<file path="src/rtl/snn_pkg.sv">
// Shared constants for the spiking-network core: SPI frame layout, slave FSM states
// and the configuration register address map.
package snn_pkg;

  localparam int FRAME_BITS = 16;
  localparam int CMD_BITS   = 8;
  localparam int ADDR_W     = 7;

  typedef enum logic [1:0] {
    IDLE = 2'd0,
    CMD  = 2'd1,
    DATA = 2'd2,
    DONE = 2'd3
  } state_t;

  // Address map seen by the neuron array
  localparam logic [ADDR_W-1:0] ADDR_WEIGHT0 = 7'h00;
  localparam logic [ADDR_W-1:0] ADDR_THRESH  = 7'h08;
  localparam logic [ADDR_W-1:0] ADDR_LEAK    = 7'h0C;
  localparam logic [ADDR_W-1:0] ADDR_CTRL    = 7'h0F;

  // Full-width compare so that high address bits are never aliased onto real registers
  function automatic logic addr_ok(input logic [ADDR_W-1:0] a, input int n);
    return int'(a) < n;
  endfunction

endpackage

</file>
<file path="src/rtl/sync_edge.sv">
// Two-flop synchronizer for an asynchronous pin, with optional rise/fall detect
// from a third flop; edges appear 2-3 clk after the pin toggles, no backpressure.
module sync_edge #(
  parameter logic RST_VAL = 1'b0,
  parameter bit   EDGE    = 1'b0
) (
  input  logic clk,
  input  logic rst_n,
  input  logic din,
  output logic dout,
  output logic rise,
  output logic fall
);

  logic s1;
  logic s2;

  always_ff @(posedge clk or negedge rst_n) begin
    if (!rst_n) begin
      s1 <= RST_VAL;
      s2 <= RST_VAL;
    end else begin
      s1 <= din;
      s2 <= s1;
    end
  end

  assign dout = s2;

  generate
    if (EDGE) begin : g_edge
      logic s_d;
      always_ff @(posedge clk or negedge rst_n) begin
        if (!rst_n) s_d <= RST_VAL;
        else        s_d <= s2;
      end
      assign rise = s2 & ~s_d;
      assign fall = ~s2 & s_d;
    end else begin : g_no_edge
      assign rise = 1'b0;
      assign fall = 1'b0;
    end
  endgenerate

endmodule

</file>
<file path="src/rtl/snn_spi_regfile.sv">
// SPI mode-0 slave decoding 16-bit R/W frames into an 8-bit register bank.
// Writes land <=4 clk after the 16th sclk rise; the controller is never stalled.
module snn_spi_regfile
  import snn_pkg::*;
#(
  parameter int         NUM_REGS  = 16,
  parameter logic [7:0] REG_RESET = 8'h00
) (
  input  logic                  clk,
  input  logic                  rst_n,
  input  logic                  sclk,
  input  logic                  cs_n,
  input  logic                  copi,
  output logic                  cipo,
  output logic [NUM_REGS*8-1:0] regs_flat,
  output logic                  wr_strobe,
  output logic [ADDR_W-1:0]     wr_addr
);

  localparam int CNT_W = 5;

  logic sclk_rise, sclk_fall, sclk_unused_lvl;
  logic cs_s, cs_unused_rise, cs_unused_fall;
  logic copi_s, copi_unused_rise, copi_unused_fall;

  sync_edge #(.RST_VAL(1'b0), .EDGE(1'b1)) u_sclk_sync (
    .clk(clk), .rst_n(rst_n), .din(sclk),
    .dout(sclk_unused_lvl), .rise(sclk_rise), .fall(sclk_fall)
  );
  sync_edge #(.RST_VAL(1'b1), .EDGE(1'b0)) u_cs_sync (
    .clk(clk), .rst_n(rst_n), .din(cs_n),
    .dout(cs_s), .rise(cs_unused_rise), .fall(cs_unused_fall)
  );
  sync_edge #(.RST_VAL(1'b0), .EDGE(1'b0)) u_copi_sync (
    .clk(clk), .rst_n(rst_n), .din(copi),
    .dout(copi_s), .rise(copi_unused_rise), .fall(copi_unused_fall)
  );

  state_t            state;
  logic [CNT_W-1:0]  cnt;
  logic [6:0]        shift_in;
  logic [6:0]        shift_out;
  logic              rw;
  logic [ADDR_W-1:0] cmd_addr;
  logic [1:0]        warm;
  logic              armed;
  logic [7:0]        regs [NUM_REGS];
  logic [7:0]        nxt;
  logic [7:0]        rd_dat;

  // Byte completed by the current rise: command byte at rise 8, data byte at rise 16
  assign nxt = {shift_in, copi_s};

  always_comb begin
    rd_dat = 8'h00;
    for (int k = 0; k < NUM_REGS; k++) begin
      if (nxt[6:0] == ADDR_W'(k)) rd_dat = regs[k];
    end
  end

  generate
    for (genvar k = 0; k < NUM_REGS; k++) begin : g_flat
      assign regs_flat[8*k +: 8] = regs[k];
    end
  endgenerate

  // armed blocks a frame cut by reset from resuming: cs_n must be seen high once the
  // synchronizer holds real pin samples again
  always_ff @(posedge clk or negedge rst_n) begin
    if (!rst_n) begin
      state     <= IDLE;
      cnt       <= '0;
      shift_in  <= '0;
      shift_out <= '0;
      rw        <= 1'b0;
      cmd_addr  <= '0;
      cipo      <= 1'b0;
      wr_strobe <= 1'b0;
      wr_addr   <= '0;
      warm      <= '0;
      armed     <= 1'b0;
      for (int k = 0; k < NUM_REGS; k++) regs[k] <= REG_RESET;
    end else begin
      wr_strobe <= 1'b0;
      if (warm != 2'd2) warm <= warm + 2'd1;
      else if (cs_s)    armed <= 1'b1;

      case (state)
        IDLE: begin
          cnt  <= '0;
          cipo <= 1'b0;
          if (!cs_s && armed) state <= CMD;
        end
        CMD: begin
          if (cs_s) begin
            state <= IDLE;
            cnt   <= '0;
            cipo  <= 1'b0;
          end else if (sclk_rise) begin
            shift_in <= nxt[6:0];
            cnt      <= cnt + 1'b1;
            if (cnt == CNT_W'(CMD_BITS - 1)) begin
              rw       <= nxt[7];
              cmd_addr <= nxt[6:0];
              state    <= DATA;
              if (nxt[7]) begin
                shift_out <= '0;
                cipo      <= 1'b0;
              end else begin
                shift_out <= rd_dat[6:0];
                cipo      <= rd_dat[7];
              end
            end
          end
        end
        DATA: begin
          if (cs_s) begin
            state <= IDLE;
            cnt   <= '0;
            cipo  <= 1'b0;
          end else if (sclk_rise) begin
            shift_in <= nxt[6:0];
            cnt      <= cnt + 1'b1;
            if (cnt == CNT_W'(FRAME_BITS - 1)) begin
              state <= DONE;
              cipo  <= 1'b0;
              if (rw && addr_ok(cmd_addr, NUM_REGS)) begin
                for (int k = 0; k < NUM_REGS; k++) begin
                  if (cmd_addr == ADDR_W'(k)) regs[k] <= nxt;
                end
                wr_strobe <= 1'b1;
                wr_addr   <= cmd_addr;
              end
            end
          end else if (sclk_fall) begin
            cipo      <= shift_out[6];
            shift_out <= {shift_out[5:0], 1'b0};
          end
        end
        DONE: begin
          cipo <= 1'b0;
          if (cs_s) begin
            state <= IDLE;
            cnt   <= '0;
          end
        end
        default: state <= IDLE;
      endcase
    end
  end

endmodule

</file>
<file path="config.mk">
export PLATFORM = asap7
export DESIGN_NAME = snn_spi_regfile
export DESIGN_NICKNAME = d
export VERILOG_FILES = /design/src/rtl/snn_pkg.sv /design/src/rtl/sync_edge.sv /design/src/rtl/snn_spi_regfile.sv
export SDC_FILE = /design/constraint.sdc
export NUM_CORES = 1
export LEC_CHECK = 0
export BUFFER_PORTS_ARGS = -buffer_cell BUFx2_ASAP7_75t_R
export CORE_MARGIN = 2
export CORE_UTILIZATION = 60
export CORNER = TC
export DETAILED_ROUTE_END_ITERATION = 16
export HOLD_SLACK_MARGIN = 2.0
export PLACE_DENSITY = 0.84
export SYNTH_ARGS = -nofsm -noshare
export SYNTH_HDL_FRONTEND = slang
export SYNTH_SLANG_ARGS = --single-unit
</file>
<file path="constraint.sdc">
# times in ps, capacitances in fF
create_clock -name clk -period 840 [get_ports clk]
set_input_delay 84 -clock clk [delete_from_list [all_inputs] [get_ports clk]]
set_output_delay 84 -clock clk [all_outputs]
set_load 2 [all_outputs]
</file>
Word-level counts from Yosys, hierarchy flattened
Index checks and enable logic that the tools add are counted.
{ "word_totals": {"reg_bits": 176, "in_bits": 5, "output_inout_bits": 137, "elab_cells": 178} }
{ "classes": {"add_sub_neg": 2, "magnitude_cmp": 1, "eq_ne": 51, "n_mux": 51, "bitwise": 6, "n_reduce_logical": 33} }
{ "ops": {"columns": ["cell", "n"], "rows": [
  ["two-way mux 8 bit", 16],
  ["== test 7 x 4 -> 1 bit (second input constant)", 16],
  ["AND reduction 6 bit", 17],
  ["== test 7 x 3 -> 1 bit (second input constant)", 8],
  ["two-way mux 7 bit", 7],
  ["== test 7 x 2 -> 1 bit (second input constant)", 4],
  ["two-way mux 2 bit", 8],
  ["inequality test 2 bit (second input constant)", 8],
  ["two-way mux 5 bit", 3],
  ["case mux 5 bit (3 select lines)", 1],
  ["== test 7 x 1 -> 1 bit (second input constant)", 2],
  ["zero test 7 bit", 2],
  ["case mux 7 bit (2 select lines)", 1],
  ["two-way mux 1 bit", 13],
  ["inequality test 3 x 2 -> 1 bit (second input constant)", 4],
  ["inequality test 4 x 3 -> 1 bit (second input constant)", 2],
  ["case mux 2 bit (4 select lines)", 1],
  ["AND reduction 4 bit", 2],
  ["less-than comparator 7 x 5 -> 1 bit (second input constant)", 1],
  ["AND reduction 7 bit", 1],
  ["adder 5 x 1 -> 5 bit (second input constant)", 1],
  ["== test 5 x 3 -> 1 bit (second input constant)", 1],
  ["== test 5 x 4 -> 1 bit (second input constant)", 1],
  ["AND reduction 5 bit", 1],
  ["other kinds (15)", 23]
]} }

Depth between registers and ports, before layout
Gate-level depths: netlist of the first run.
{ "logic_depth": {"ltp_word": 22, "ltp_mapped": 11, "mapped_depth_nobuf": 9} }

Cells and area by module
Synthesis of the first run repeated with hierarchy kept, for this count alone.
{ "hier_totals": {"cells_unflattened": 1021, "hier_area_um2": 140.405} }
{ "by_module_without_submodules": {"columns": ["module", "instances", "cells_per_inst", "area_each_um2", "seq_area_each_um2"], "rows": [
  ["snn_spi_regfile", 1, 997, 136.585, 64.065],
  ["sync_edge at u_copi_sync ...", 2, 8, 1.137, 0.758],
  ["sync_edge at u_sclk_sync", 1, 8, 1.545, 1.137]
]} }

Least setup slack after synthesis of the first run
No wires, ideal clock.
{ "synth_timing": {"path_kind": "register -> register", "from": "reg cnt[0]", "to": "reg regs (netlist bit regs_flat[103])", "setup_time_ps": 19.0, "t_arrival_ps": 361.8, "required_ps": 821.0, "path_slack_ps": 459.2, "stages_incl_launch_ff": 10, "n_path_buf": 2, "period_less_slack_ps": 380.8, "cell_sequence": "DFFASRHQNx1 -> NOR3x2 -> AND4x1 -> BUFx6f -> NAND2x1 -> OR5x2 -> OR4x1 -> BUFx3 -> NAND2x1 -> OA21x2"} }
{ "synth_via": {"elab_chain_len": 2} }
{ "synth_rtl": {"columns": ["item", "line_no", "source"], "rows": [
  ["start: declaration", "snn_spi_regfile.sv:40", "logic [CNT_W-1:0] cnt;"],
  ["start signal: assignment", "snn_spi_regfile.sv:101", "cnt <= cnt + 1'b1;"],
  ["start signal: assignment", "snn_spi_regfile.sv:123", "cnt <= cnt + 1'b1;"],
  ["== test 5 x 4 -> 1 bit", "snn_spi_regfile.sv:124", "if (cnt == CNT_W'(FRAME_BITS - 1)) begin"],
  ["AND reduction 6 bit (no line)", null, null],
  ["end signal: indexed assignment", "snn_spi_regfile.sv:129", "if (cmd_addr == ADDR_W'(k)) regs[k] <= nxt;"],
  ["end: declaration", "snn_spi_regfile.sv:47", "logic [7:0] regs [NUM_REGS];"]
]} }
No other way between the ends.
A chain may end at the register's enable or synchronous reset.

Worst setup path after layout of the first run
{ "layout_timing": {"from": "reg u_copi_sync.s2, in the netlist u_copi_sync.dout", "to": "reg shift_out[3]"} }
{ "layout_via": {"elab_chain_len": 22, "word_cells_on_any_way": 37, "cone_classes": "eq/ne: 15; mux: 21; reduce/logical: 1"} }
{ "layout_rtl": {"columns": ["item", "line_no", "source"], "rows": [
  ["start: declaration", "sync_edge.sv:16", "logic s2;"],
  ["start signal: assignment", "sync_edge.sv:21", "s2 <= RST_VAL;"],
  ["start signal: assignment", "sync_edge.sv:24", "s2 <= s1;"],
  ["zero test 7 bit", "snn_spi_regfile.sv:57", "if (nxt[6:0] == ADDR_W'(k)) rd_dat = regs[k];"],
  ["two-way mux 8 bit (15 in series)", "snn_spi_regfile.sv:57", null],
  ["two-way mux 8 bit *", "snn_spi_regfile.sv:57", null],
  ["two-way mux 7 bit *", "snn_spi_regfile.sv:106", "if (nxt[7]) begin"],
  ["two-way mux 7 bit *", "snn_spi_regfile.sv:102", "if (cnt == CNT_W'(CMD_BITS - 1)) begin"],
  ["two-way mux 7 bit *", "snn_spi_regfile.sv:99", "end else if (sclk_rise) begin"],
  ["two-way mux 7 bit *", "snn_spi_regfile.sv:95", "if (cs_s) begin"],
  ["case mux 7 bit (2 select lines) *", "snn_spi_regfile.sv:88", "case (state)"],
  ["end signal: assignment", "snn_spi_regfile.sv:110", "shift_out <= rd_dat[6:0];"],
  ["end signal: assignment", "snn_spi_regfile.sv:137", "shift_out <= {shift_out[5:0], 1'b0};"],
  ["end: declaration", "snn_spi_regfile.sv:42", "logic [6:0] shift_out;"]
]} }
Every way passes the cells marked *; elsewhere a longest branch is shown, timed or not. The select of a mux whose other input is x is not followed.

==> results.md, run 1 <==
* Status: finished, violations left
* Failing checks: max-slew violations
* P_leak at 138 nW
* Most frequent CP cell: AO21x1
* Top delay family on crit path: buffers and inverters
* Worst Max-Slew Pin Slew at 360 ps
* M2 Use GR at around a quarter
* Nets at 1298
* Die width at roughly 19 µm
* Worst VDD drop at 1730 µV
* Initial Util at just over 60%
* Global Route M4 Usage at 4.52%
* Max-slew headroom at -12.6%
* CP max FO at 63
* Post-synthesis instance area at 141 µm²
* Critical-path cell list: BUFx6f, INVx1, AND4x1, NAND2x1, OA211x2, OR3x1, AO21x1, AO21x1
* Buf/Inv on CP at 2
* Vias in the first global route at 9561
* Distinct cells, synth at 37
* Clock Latency Late Sink at about 87 ps
* Chip height at 19.4 µm
* H-tree depth at 4
* Routed via count at 10800
* Cts repair resizes at 0
* Tot Pwr at 0.425 mW
* First-pass GRT wire length at 5300 µm
* DR iter-0 viols at 352
* Critical Path Source Type: flop
* DR pass1 iterations at 4
* Critical path class: reg2reg
* Routed Antenna Nets at 0
* Pin count of the biggest net entering global routing at around 130
* Register area share after synthesis at 47.2%
* Setup crit start: u_copi_sync.dout
* Critical path data arrival time at 569 ps
* CP Capture Type: flop
* I/O Pins at 142
* Main synth FF type: DFFASRHQNx1
* Max-cap violations at 0
* Mapped Cells at 1015
* IO Port Bufs at 141
* Core Region at 231 µm²
* Final Hold Viols at 0
* Max Freq at 2040 MHz
* Standard-cell rows at 56
* GR Overflow Total at 0
* CP max stage delay at 130 ps
* Setup TNS Final at 0 ps
* Unrepaired setup endpoints after global routing: no
* Synth-to-layout area growth at 15.5%
* Total CTS buffers at 17
* Number of clock sinks at 176
* Synth top area share at roughly 47%
* Die area at 375 µm²
* PD cells at 2600 nW/µm²
* Cell taking the most area after synthesis: DFFASRHQNx1
* Clk buf depth at 2
* Drt wl/cell at 2.48 µm
* Drc violations at 0
* Most numerous cell in the Yosys netlist: DFFASRHQNx1
* Placed cell areas at 158 µm²
* Worst R2R Start: u_copi_sync.dout
* CTS tree: built
* Post-Layout Inst Area at 163 µm²
* Gr usage total at between 10% and 20%
* Max stage delay cell, worst path: INVx1
* Share of layout cells above drive strength 1 at 32.1%
* List of most frequent post-synthesis cells: DFFASRHQNx1 (176), INVx1 (167), OA21x2 (154)
* Root Buffer: BUFx4
* Fraction of registers with async set/reset at 100%
* Min Tclk post-route at 491 ps
* GR Layer Usage M3 at 22.9%
* HPWL Detailed at 2480 µm
* Max-slew violations at 64
* HP Class: in2async
* Top Usage Layer GRT: M2
* Final wirelength at 3510 µm
* Setup-failing EPs final at 0
* Required time worst endpoint at 917 ps
* Ys Warns at 1
* Vias per inst at 7.62
* Clock transition at path regs at 19 ps
* Fin crit share at 58.5%
* Mean post-synth cell area at 0.139 µm²
* Clk_skew at 6.50 ps
* Synth area leaders: DFFASRHQNx1 (47%), OA21x2 (11%), AO21x1 (7.1%)
* Antenna diodes at 0
* RePlAce Congestion at 0.600
* Synth Register Bits at 176
-- state kept, by name, indices dropped and copies added, names as in the netlist --
| signal | cells |
|---|---|
| u_sclk_sync.s1 | 1 |
| rw | 1 |
| shift_in | 7 |
| cmd_addr | 7 |
| u_sclk_sync.g_edge.s_d | 1 |
| cipo | 1 |
| regs_flat | 128 |
| u_cs_sync.dout | 1 |
| u_sclk_sync.dout | 1 |
| warm | 2 |
| u_copi_sync.dout | 1 |
| wr_addr | 7 |
| u_cs_sync.s1 | 1 |
| cnt | 5 |
| shift_out | 7 |
| armed | 1 |
| wr_strobe | 1 |
| state | 2 |
| u_copi_sync.s1 | 1 |
-- logic make-up after synthesis --
group	share of synthesized area [%]
flip-flops	47.2
AO/OA/AOI/OAI	26.9
other	0.0309
buffers and inverters	9.27
XOR/XNOR	0.113
AND/OR/NAND/NOR	16.5
-- what timing repair did --
| action | CTS | global route |
|---|---|---|
| hold endpoints to repair | 3 | 0 |
| setup buffers | 0 | 0 |
| hold buffers | 3 | 0 |
-- area by class of cell --
cell class | count | area [µm²]
clock buffer | 23 | 4.46
sequential | 176 | 66.7
tap | 112 | 3.27
timing repair buffer | 151 | 11.3
inverter | 169 | 7.44
fill | 1246 | 67.6
multi-input combinational | 602 | 61.6
tie | 176 | 7.70
clock inverter | 8 | 1.01
-- cell usage in the layout, fill, tap and decap left out, drive strengths merged --
cell       count
DFFASRHQN    176
TIEHI        176
INV          176
BUF          174
OA21         154
AO21         115
NAND2        107
AND2          38
AOI21         24
AND3          22
OR3           20
NOR2          19
OA211         19
AO221         16
OAI21         11
AND4          10
OR4            9
OAI22          8
AOI221         7
NAND3          4
OR2            4
AND5           4
AO32           4
OA31           2
OR5            2
NOR3           1
XOR2           1
AOI22          1
CKINVDC        1
-- path summary, 6_finish.rpt --
check | to | slack (ps) | depth (start not counted)
max | shift_out[3] | 349 | 8
min reg2reg | u_cs_sync.dout | 47 | 1
max in group asynchronous | regs_flat[33] | 641 | 2
max reg2reg | shift_out[3] | 349 | 8
min in group clk | u_copi_sync.s1 | 13 | 2
min | cnt[0] | 9 | 1
-- per-layer routing --
layer / share of wire, % / wire length [µm]
M7: 0 / 0
M4: 17 / 596
M6: 0.028 / 1
M5: 3.9 / 137
M3: 50 / 1740
M2: 30 / 1040
-- power by group --
group / internal [mW] / switching, mW / total, mW
logic: 0.0157 / 0.0500 / 0.0658
clock network: 0.115 / 0.0970 / 0.212
registers: 0.144 / 0.00348 / 0.148
total: 0.274 / 0.150 / 0.425
-- metrics by stage --
stage | hold WS (ps) | setup slack (ps) | utilization, % | cells
floorplan | 46.6 | 459 | - | 1190
global placement | 47.4 | 391 | 68.3 | 1383
detailed placement | 47.7 | 385 | 68.3 | 1383
CTS | 9.18 | 380 | 70.7 | 1417
global route | 6.95 | 349 | 70.7 | 1417
finish | 9.26 | 349 | 70.7 | 1417
(Power assumes the default switching activity.)
==> run 2: changes to the inputs <==
CORE_UTILIZATION = 53   (was 60)
PLACE_DENSITY = 0.78   (was 0.84)
clock period = 400 ps   (was 840 ps; I/O delays follow)
==> run 2 against run 1 <==
The flow now finishes without violations. Clock skew increased by 2.5 ps. Sequential share of layout area decreased by 0.86 points. Final area increased by 2.2%. Critical path type unchanged. Largest cell class unchanged.
==> results.md, run 2 (same netlist as run 1, synthesis figures left out) <==
* Share of layout cells above drive strength 1 at 34.3% (+2.2 points)
* Die width at 20.3 µm (+5.1%)
* GR Overflow Total at 0 (unchanged)
* Final Core Density at 64.5% (-6.2 points)
* Clk buf depth at 2 (unchanged)
* H-tree depth at 4 (unchanged)
* Nets at 1342 (+3.4%)
* Final Hold Viols at 0 (unchanged)
* Status: completed
* CP max FO at 32 (-49%)
* HPWL Detailed at 2670 µm (+7.8%)
* Setup-failing EPs final at 0 (unchanged)
* Max stage delay cell, worst path: DFFASRHQNx1
* Min Tclk post-route at 392 ps (-99.2 ps)
* Register area at 66.7 µm² (unchanged)
* Area of the multi-input gates at 61.6 µm² (about the same)
* I/O Pins at 142 (unchanged)
* RePlAce Congestion at 0.614 (+2.2%)
* Critical Path Source Type: flop
* Worst Max-Slew Pin Slew at 195 ps (-166 ps)
* Fill cells at 1445 (+16%)
* Max reg flops at 128 (unchanged)
* Die area at 414 µm² (+10%)
* Worst VDD drop at 3300 µV (+91%)
* IO Port Bufs at 141 (unchanged)
* Required time worst endpoint at 467 ps (-450 ps)
* Gr usage total at 10.3% (-0.89 points)
* Critical path data arrival time at 459 ps (-110 ps)
* Initial Util at 54.6% (-6.6 points)
* Clock Latency Late Sink at 89 ps (+2 ps)
* PD cells at 5300 nW/µm² (+100%)
* Most frequent cells in the layout: DFFASRHQNx1 (176), TIEHIx1 (176), INVx1 (167)
* Worst R2R Start: cnt[2]
* Core Region at 259 µm² (+12%)
* Routed via count at 10900 (+1.2%)
* CP max stage delay at 78 ps (-51 ps)
* Clk_skew at 8.95 ps (+2.45 ps)
* Drt wl/cell at 2.45 µm (-1.1%)
* Max Freq at 2550 MHz (+25%)
* Final wirelength at 3590 µm (+2.3%)
* Sw Ratio at 36.0% (+0.58 points)
* Max-slew headroom at 39.2% (+52 points)
* Pin count of the biggest net entering global routing at 62 (-52%)
* Clock transition at path regs at 17 ps (-2 ps)
* Standard-cell rows at 59 (+5.4%)
* CTS tree: built
* Total CTS buffers at 17 (unchanged)
* Critical-path cell list: NOR3x2, AND4x1, NAND2x1, OR5x2, INVx3, AND3x4, AND2x4, OA21x2
* Root Buffer: BUFx4
* Comb power frac at 16.8% (+1.3 points)
* Synth-to-layout area growth at 18.0%
* Setup TNS Final at 0 ps (unchanged)
* Sequential power share at 35.3% (+0.6 points)
* Vias in the first global route at 9834 (+2.9%)
* Chip height at 20.3 µm (+5.1%)
* Max-cap violations at 0 (unchanged)
* Number of clock sinks at 176 (unchanged)
* Unrepaired setup endpoints after global routing: no
* Drc violations at 0 (unchanged)
* Setup crit start: cnt[2]
* Worst reg-to-reg setup slack at 8 ps (-341 ps)
* Switching power total at 0.318 mW (+110%)
* Clock power frac at 47.9% (-1.9 points)
* Cell Int Power at 0.566 mW (+110%)
* Antenna diodes at 0 (unchanged)
* Critical path class: reg2reg
* Vias per inst at 7.46 (-2.2%)
* HP Class: in2async
* Max-slew violations at 0 (-100%)
* Fin crit share at 98.0% (+40 points)
* P_leak at 143 nW (+4.0%)
* First-pass GRT wire length at 5450 µm (+2.7%)
* Routed Antenna Nets at 0 (unchanged)
* DR pass1 iterations at 4 (unchanged)
* DR iter-0 viols at 401 (+14%)
* CP Capture Type: flop
-- run 2: area by class of cell --
cell class                      count  area share (%)
Sequential cell                   176            40.0
Multi-Input combinational cell    602            36.9
Timing Repair Buffer              195            9.05
Tie cell                          176            4.61
Inverter                          169            4.45
Clock buffer                       20            2.38
Tap cell                          118            2.06
Clock inverter                     10           0.568
-- run 2: final timing paths --
path / depth (start not counted) / end
worst max-delay path: 8 / regs_flat[62]
worst min-delay path: 4 / regs_flat[55]
worst max register to register: 8 / regs_flat[62]
worst min register to register: 1 / u_sclk_sync.dout
max in group asynchronous: 5 / regs_flat[3]
min in group clk: 5 / u_cs_sync.s1
-- run 2: critical path: cells and delay by family, from the launching register on --
family	cells	cell delay [ps]
AOI/OAI and AO/OA	1	21
buffers and inverters	1	20
DFF	1	78
and+or+nand+nor	6	231
-- run 2: power by group through the flow --
stage	sequential [mW]	clock, mW	combinational, mW
after floorplan	0.316	0	0.111
after global placement	0.320	0	0.143
after detailed placement	0.320	0	0.144
after CTS	0.312	0.425	0.146
after global routing	0.312	0.440	0.155
final	0.312	0.424	0.149
-- run 2: routing by layer --
metal	share of wire, %	routed length, µm	global-route usage (%)
M2	32	1150	23.4
M3	50	1790	21.5
M4	15	537	3.42
M5	3.1	111	2.11
M6	0	0	0
M7	0	0	0
-- run 2: repair_timing --
item,CTS,global route
hold endpoints to repair,82,3
hold buffers,13,3
gates resized for setup,0,1
setup endpoints to repair,0,39
setup buffers,0,1
-- run 2: stage by stage --
step	cells	hold WS, ps	setup slack, ps	power, mW	area [µm²]
after floorplan	1190	13.3	19.2	0.427	149
after global placement	1419	45.5	15.8	0.463	161
after detailed placement	1419	45.5	11.6	0.464	161
after CTS	1462	3.03	5.41	0.884	167
after global routing	1466	15.1	1.68	0.907	167
final	1466	11.6	7.84	0.885	167
==> run 3: changes to the inputs <==
BUFFER_PORTS_ARGS = not set   (was -buffer_cell BUFx2_ASAP7_75t_R)
CORE_UTILIZATION = 58   (was 53)
DONT_BUFFER_PORTS = 1   (was not set)
PLACE_DENSITY = 0.79   (was 0.78)
==> run 3 against run 2 <==
The flow now finishes with violations (negative hold slack, max-slew violations). Count of clock-buffer cells in the layout increased by 6. Global-route usage increased by 0.34 points. Non-clock buffer count decreased by 144. Combinational power about the same. Sequential power about the same. Critical path depth decreased by 1.
==> results.md, run 3 (same netlist as run 1, synthesis figures left out) <==
* H-tree depth at 4 (unchanged)
* Placed Cells at 1272 (-10%)
* Number of clock sinks at 176 (unchanged)
* First-pass GRT wire length at 5180 µm (-4.9%)
* Vias in the first global route at 8885 (-9.7%)
* Failing checks: negative hold slack, max-slew violations
* Die width at 19.6 µm (-3.5%)
* Dpl ws at 17.1 ps (+5.48 ps)
* Comb power frac at 16.4% (-0.4 points)
* Synth-to-layout area growth at 10.6%
* Final wirelength at 3470 µm (-3.3%)
* Fin worst setup slack at 9.08 ps (+1.23 ps)
* Max reg flops at 128 (unchanged)
* I/O Pins at 142 (unchanged)
* Core Region at 239 µm² (-7.6%)
* Share of layout cells above drive strength 1 at 26.5% (-7.7 points)
* Gr usage total at 10.7% (+0.34 points)
* Chip height at 19.6 µm (-3.5%)
* Fill cells at 1325 (-8.3%)
* Unrepaired setup endpoints after global routing: no
* Initial Util at 59.1% (+4.5 points)
* Hold Worst Slack at -7.68 ps (-19.3 ps)
* Final Hold Viols at 2 (+2)
* Setup TNS Final at 0 ps (unchanged)
* Critical path data arrival time at 457 ps (-2 ps)
* Antenna diodes at 0 (unchanged)
* Register area at 66.7 µm² (unchanged)
* Fin crit share at 97.7% (-0.31 points)
* Min Tclk post-route at 391 ps (-1.23 ps)
* Most frequent cells in the layout: DFFASRHQNx1 (176), TIEHIx1 (176), INVx1 (167)
* Status: finished, violations left
* DR iter-0 viols at 326 (-19%)
* GR Overflow Total at 0 (unchanged)
* RePlAce Congestion at 0.594 (-3.1%)
* HPWL Detailed at 2540 µm (-5.0%)
* P_leak at 124 nW (-13%)
* IO Port Bufs at 0 (-100%)
* Clock power frac at 48.7% (+0.8 points)
* Max-slew headroom at -27.8% (-67 points)
* Clk buf depth at 2 (unchanged)
* Drc violations at 0 (unchanged)
* Area of the multi-input gates at 61.6 µm² (about the same)
* Worst VDD drop at 2740 µV (-17%)
* Standard-cell rows at 57 (-3.4%)
* Clock transition at path regs at 19 ps (+2 ps)
* CP max FO at 13 (-59%)
* Root Buffer: BUFx4
* Routed via count at 10300 (-5.7%)
* Switching power total at 0.311 mW (-2.4%)
* Tot Pwr at 0.896 mW (+1.3%)
* Nets at 1198 (-11%)
* Max-cap violations at 0 (unchanged)
* Critical Path Source Type: flop
* DR pass1 iterations at 4 (unchanged)
* Die area at 385 µm² (-7.0%)
* Hold Buf Count CTS at 14 (+1)
* Clk_skew at 7.20 ps (-1.76 ps)
* Pin count of the biggest net entering global routing at 177 (+190%)
* Critical path class: reg2reg
* Total CTS buffers at 17 (unchanged)
* PD cells at 5730 nW/µm² (+8.1%)
* Setup bufs post-CTS at 0 (unchanged)
* Sequential power share at 35.0% (-0.3 points)
* Required time worst endpoint at 466 ps (about the same)
* CTS tree: built
* Final Core Density at 65.4% (+0.87 points)
* Worst Max-Slew Pin Slew at 409 ps (+214 ps)
* HP Class: in2async
* Setup-failing EPs final at 0 (unchanged)
* Drt wl/cell at 2.63 µm (+7.4%)
* Routed Antenna Nets at 0 (unchanged)
* Max Freq at 2560 MHz (+0.32%)
* Max-slew violations at 86 (+86)
* Sw Ratio at 34.7% (-1.3 points)
* Cell Int Power at 0.585 mW (+3.4%)
* Vias per inst at 7.81 (+4.7%)
* Non-filler cells, final at 1320 (-10%)
* CP Capture Type: flop
* Clock Latency Late Sink at 88 ps (about the same)
[run 3: cell types whose count changed in the layout (fill, tap and decap cells not counted), moves of 2 or more]
| cell | change |
|---|---|
| INVx6 | -3 |
| BUFx8 | +3 |
| BUFx2 | -137 |
| BUFx3 | -2 |
[run 3: cell type report]
type,instances,share of cell area [%]
well taps,114,2.13
clock buffers,26,2.95
tie cells,176,4.92
inverters,169,4.75
clock inverters,6,0.345
repair buffers,51,2.88
multi-input cells,602,39.4
flip-flops and latches,176,42.7
[run 3: through the flow]
step           hold slack [ps]  cell area [µm²]
2_1_floorplan             13.3              149
3_3_place_gp              27.5              150
3_5_place_dp              26.6              150
4_1_cts                   3.74              156
5_1_grt                   2.56              156
6_report                 -7.68              156
[run 3: path summary, 6_finish.rpt]
path / start / endpoint / slack, ps / depth (start not counted)
max: cnt[2] / regs_flat[100] / 9 / 7
min in group clk: cs_n / u_cs_sync.s1 / 5 / 4
max reg2reg: cnt[2] / regs_flat[100] / 9 / 7
min reg2reg: u_sclk_sync.s1 / u_sclk_sync.dout / 48 / 1
max in group asynchronous: rst_n / u_cs_sync.s1 / 188 / 3
min: rst_n / regs_flat[27] / -8 / 3
[run 3: per-layer routing]
layer	track usage [%]	vias to the layer above	routed length [µm]
M1	-	3546	-
M2	23.1	5629	1040
M3	21.6	998	1690
M4	4.76	134	606
M5	2.84	2	137
M6	0	0	3
M7	0	-	0
[run 3: power by group through the flow]
stage	sequential [mW]	combinational, mW	clock [mW]
after floorplan	0.316	0.111	0
after global placement	0.321	0.132	0
after detailed placement	0.321	0.132	0
after CTS	0.313	0.144	0.434
after global routing	0.314	0.153	0.450
final	0.313	0.147	0.436
[run 3: critical path, cell delays in order, from the launching register on]
cell	delay, ps
DFFASRHQNx1	76
NOR3x2	26
AND4x1	39
NAND2x1	10
OR5x2	68
OR4x1	85
NAND2x1	31
OA21x2	26
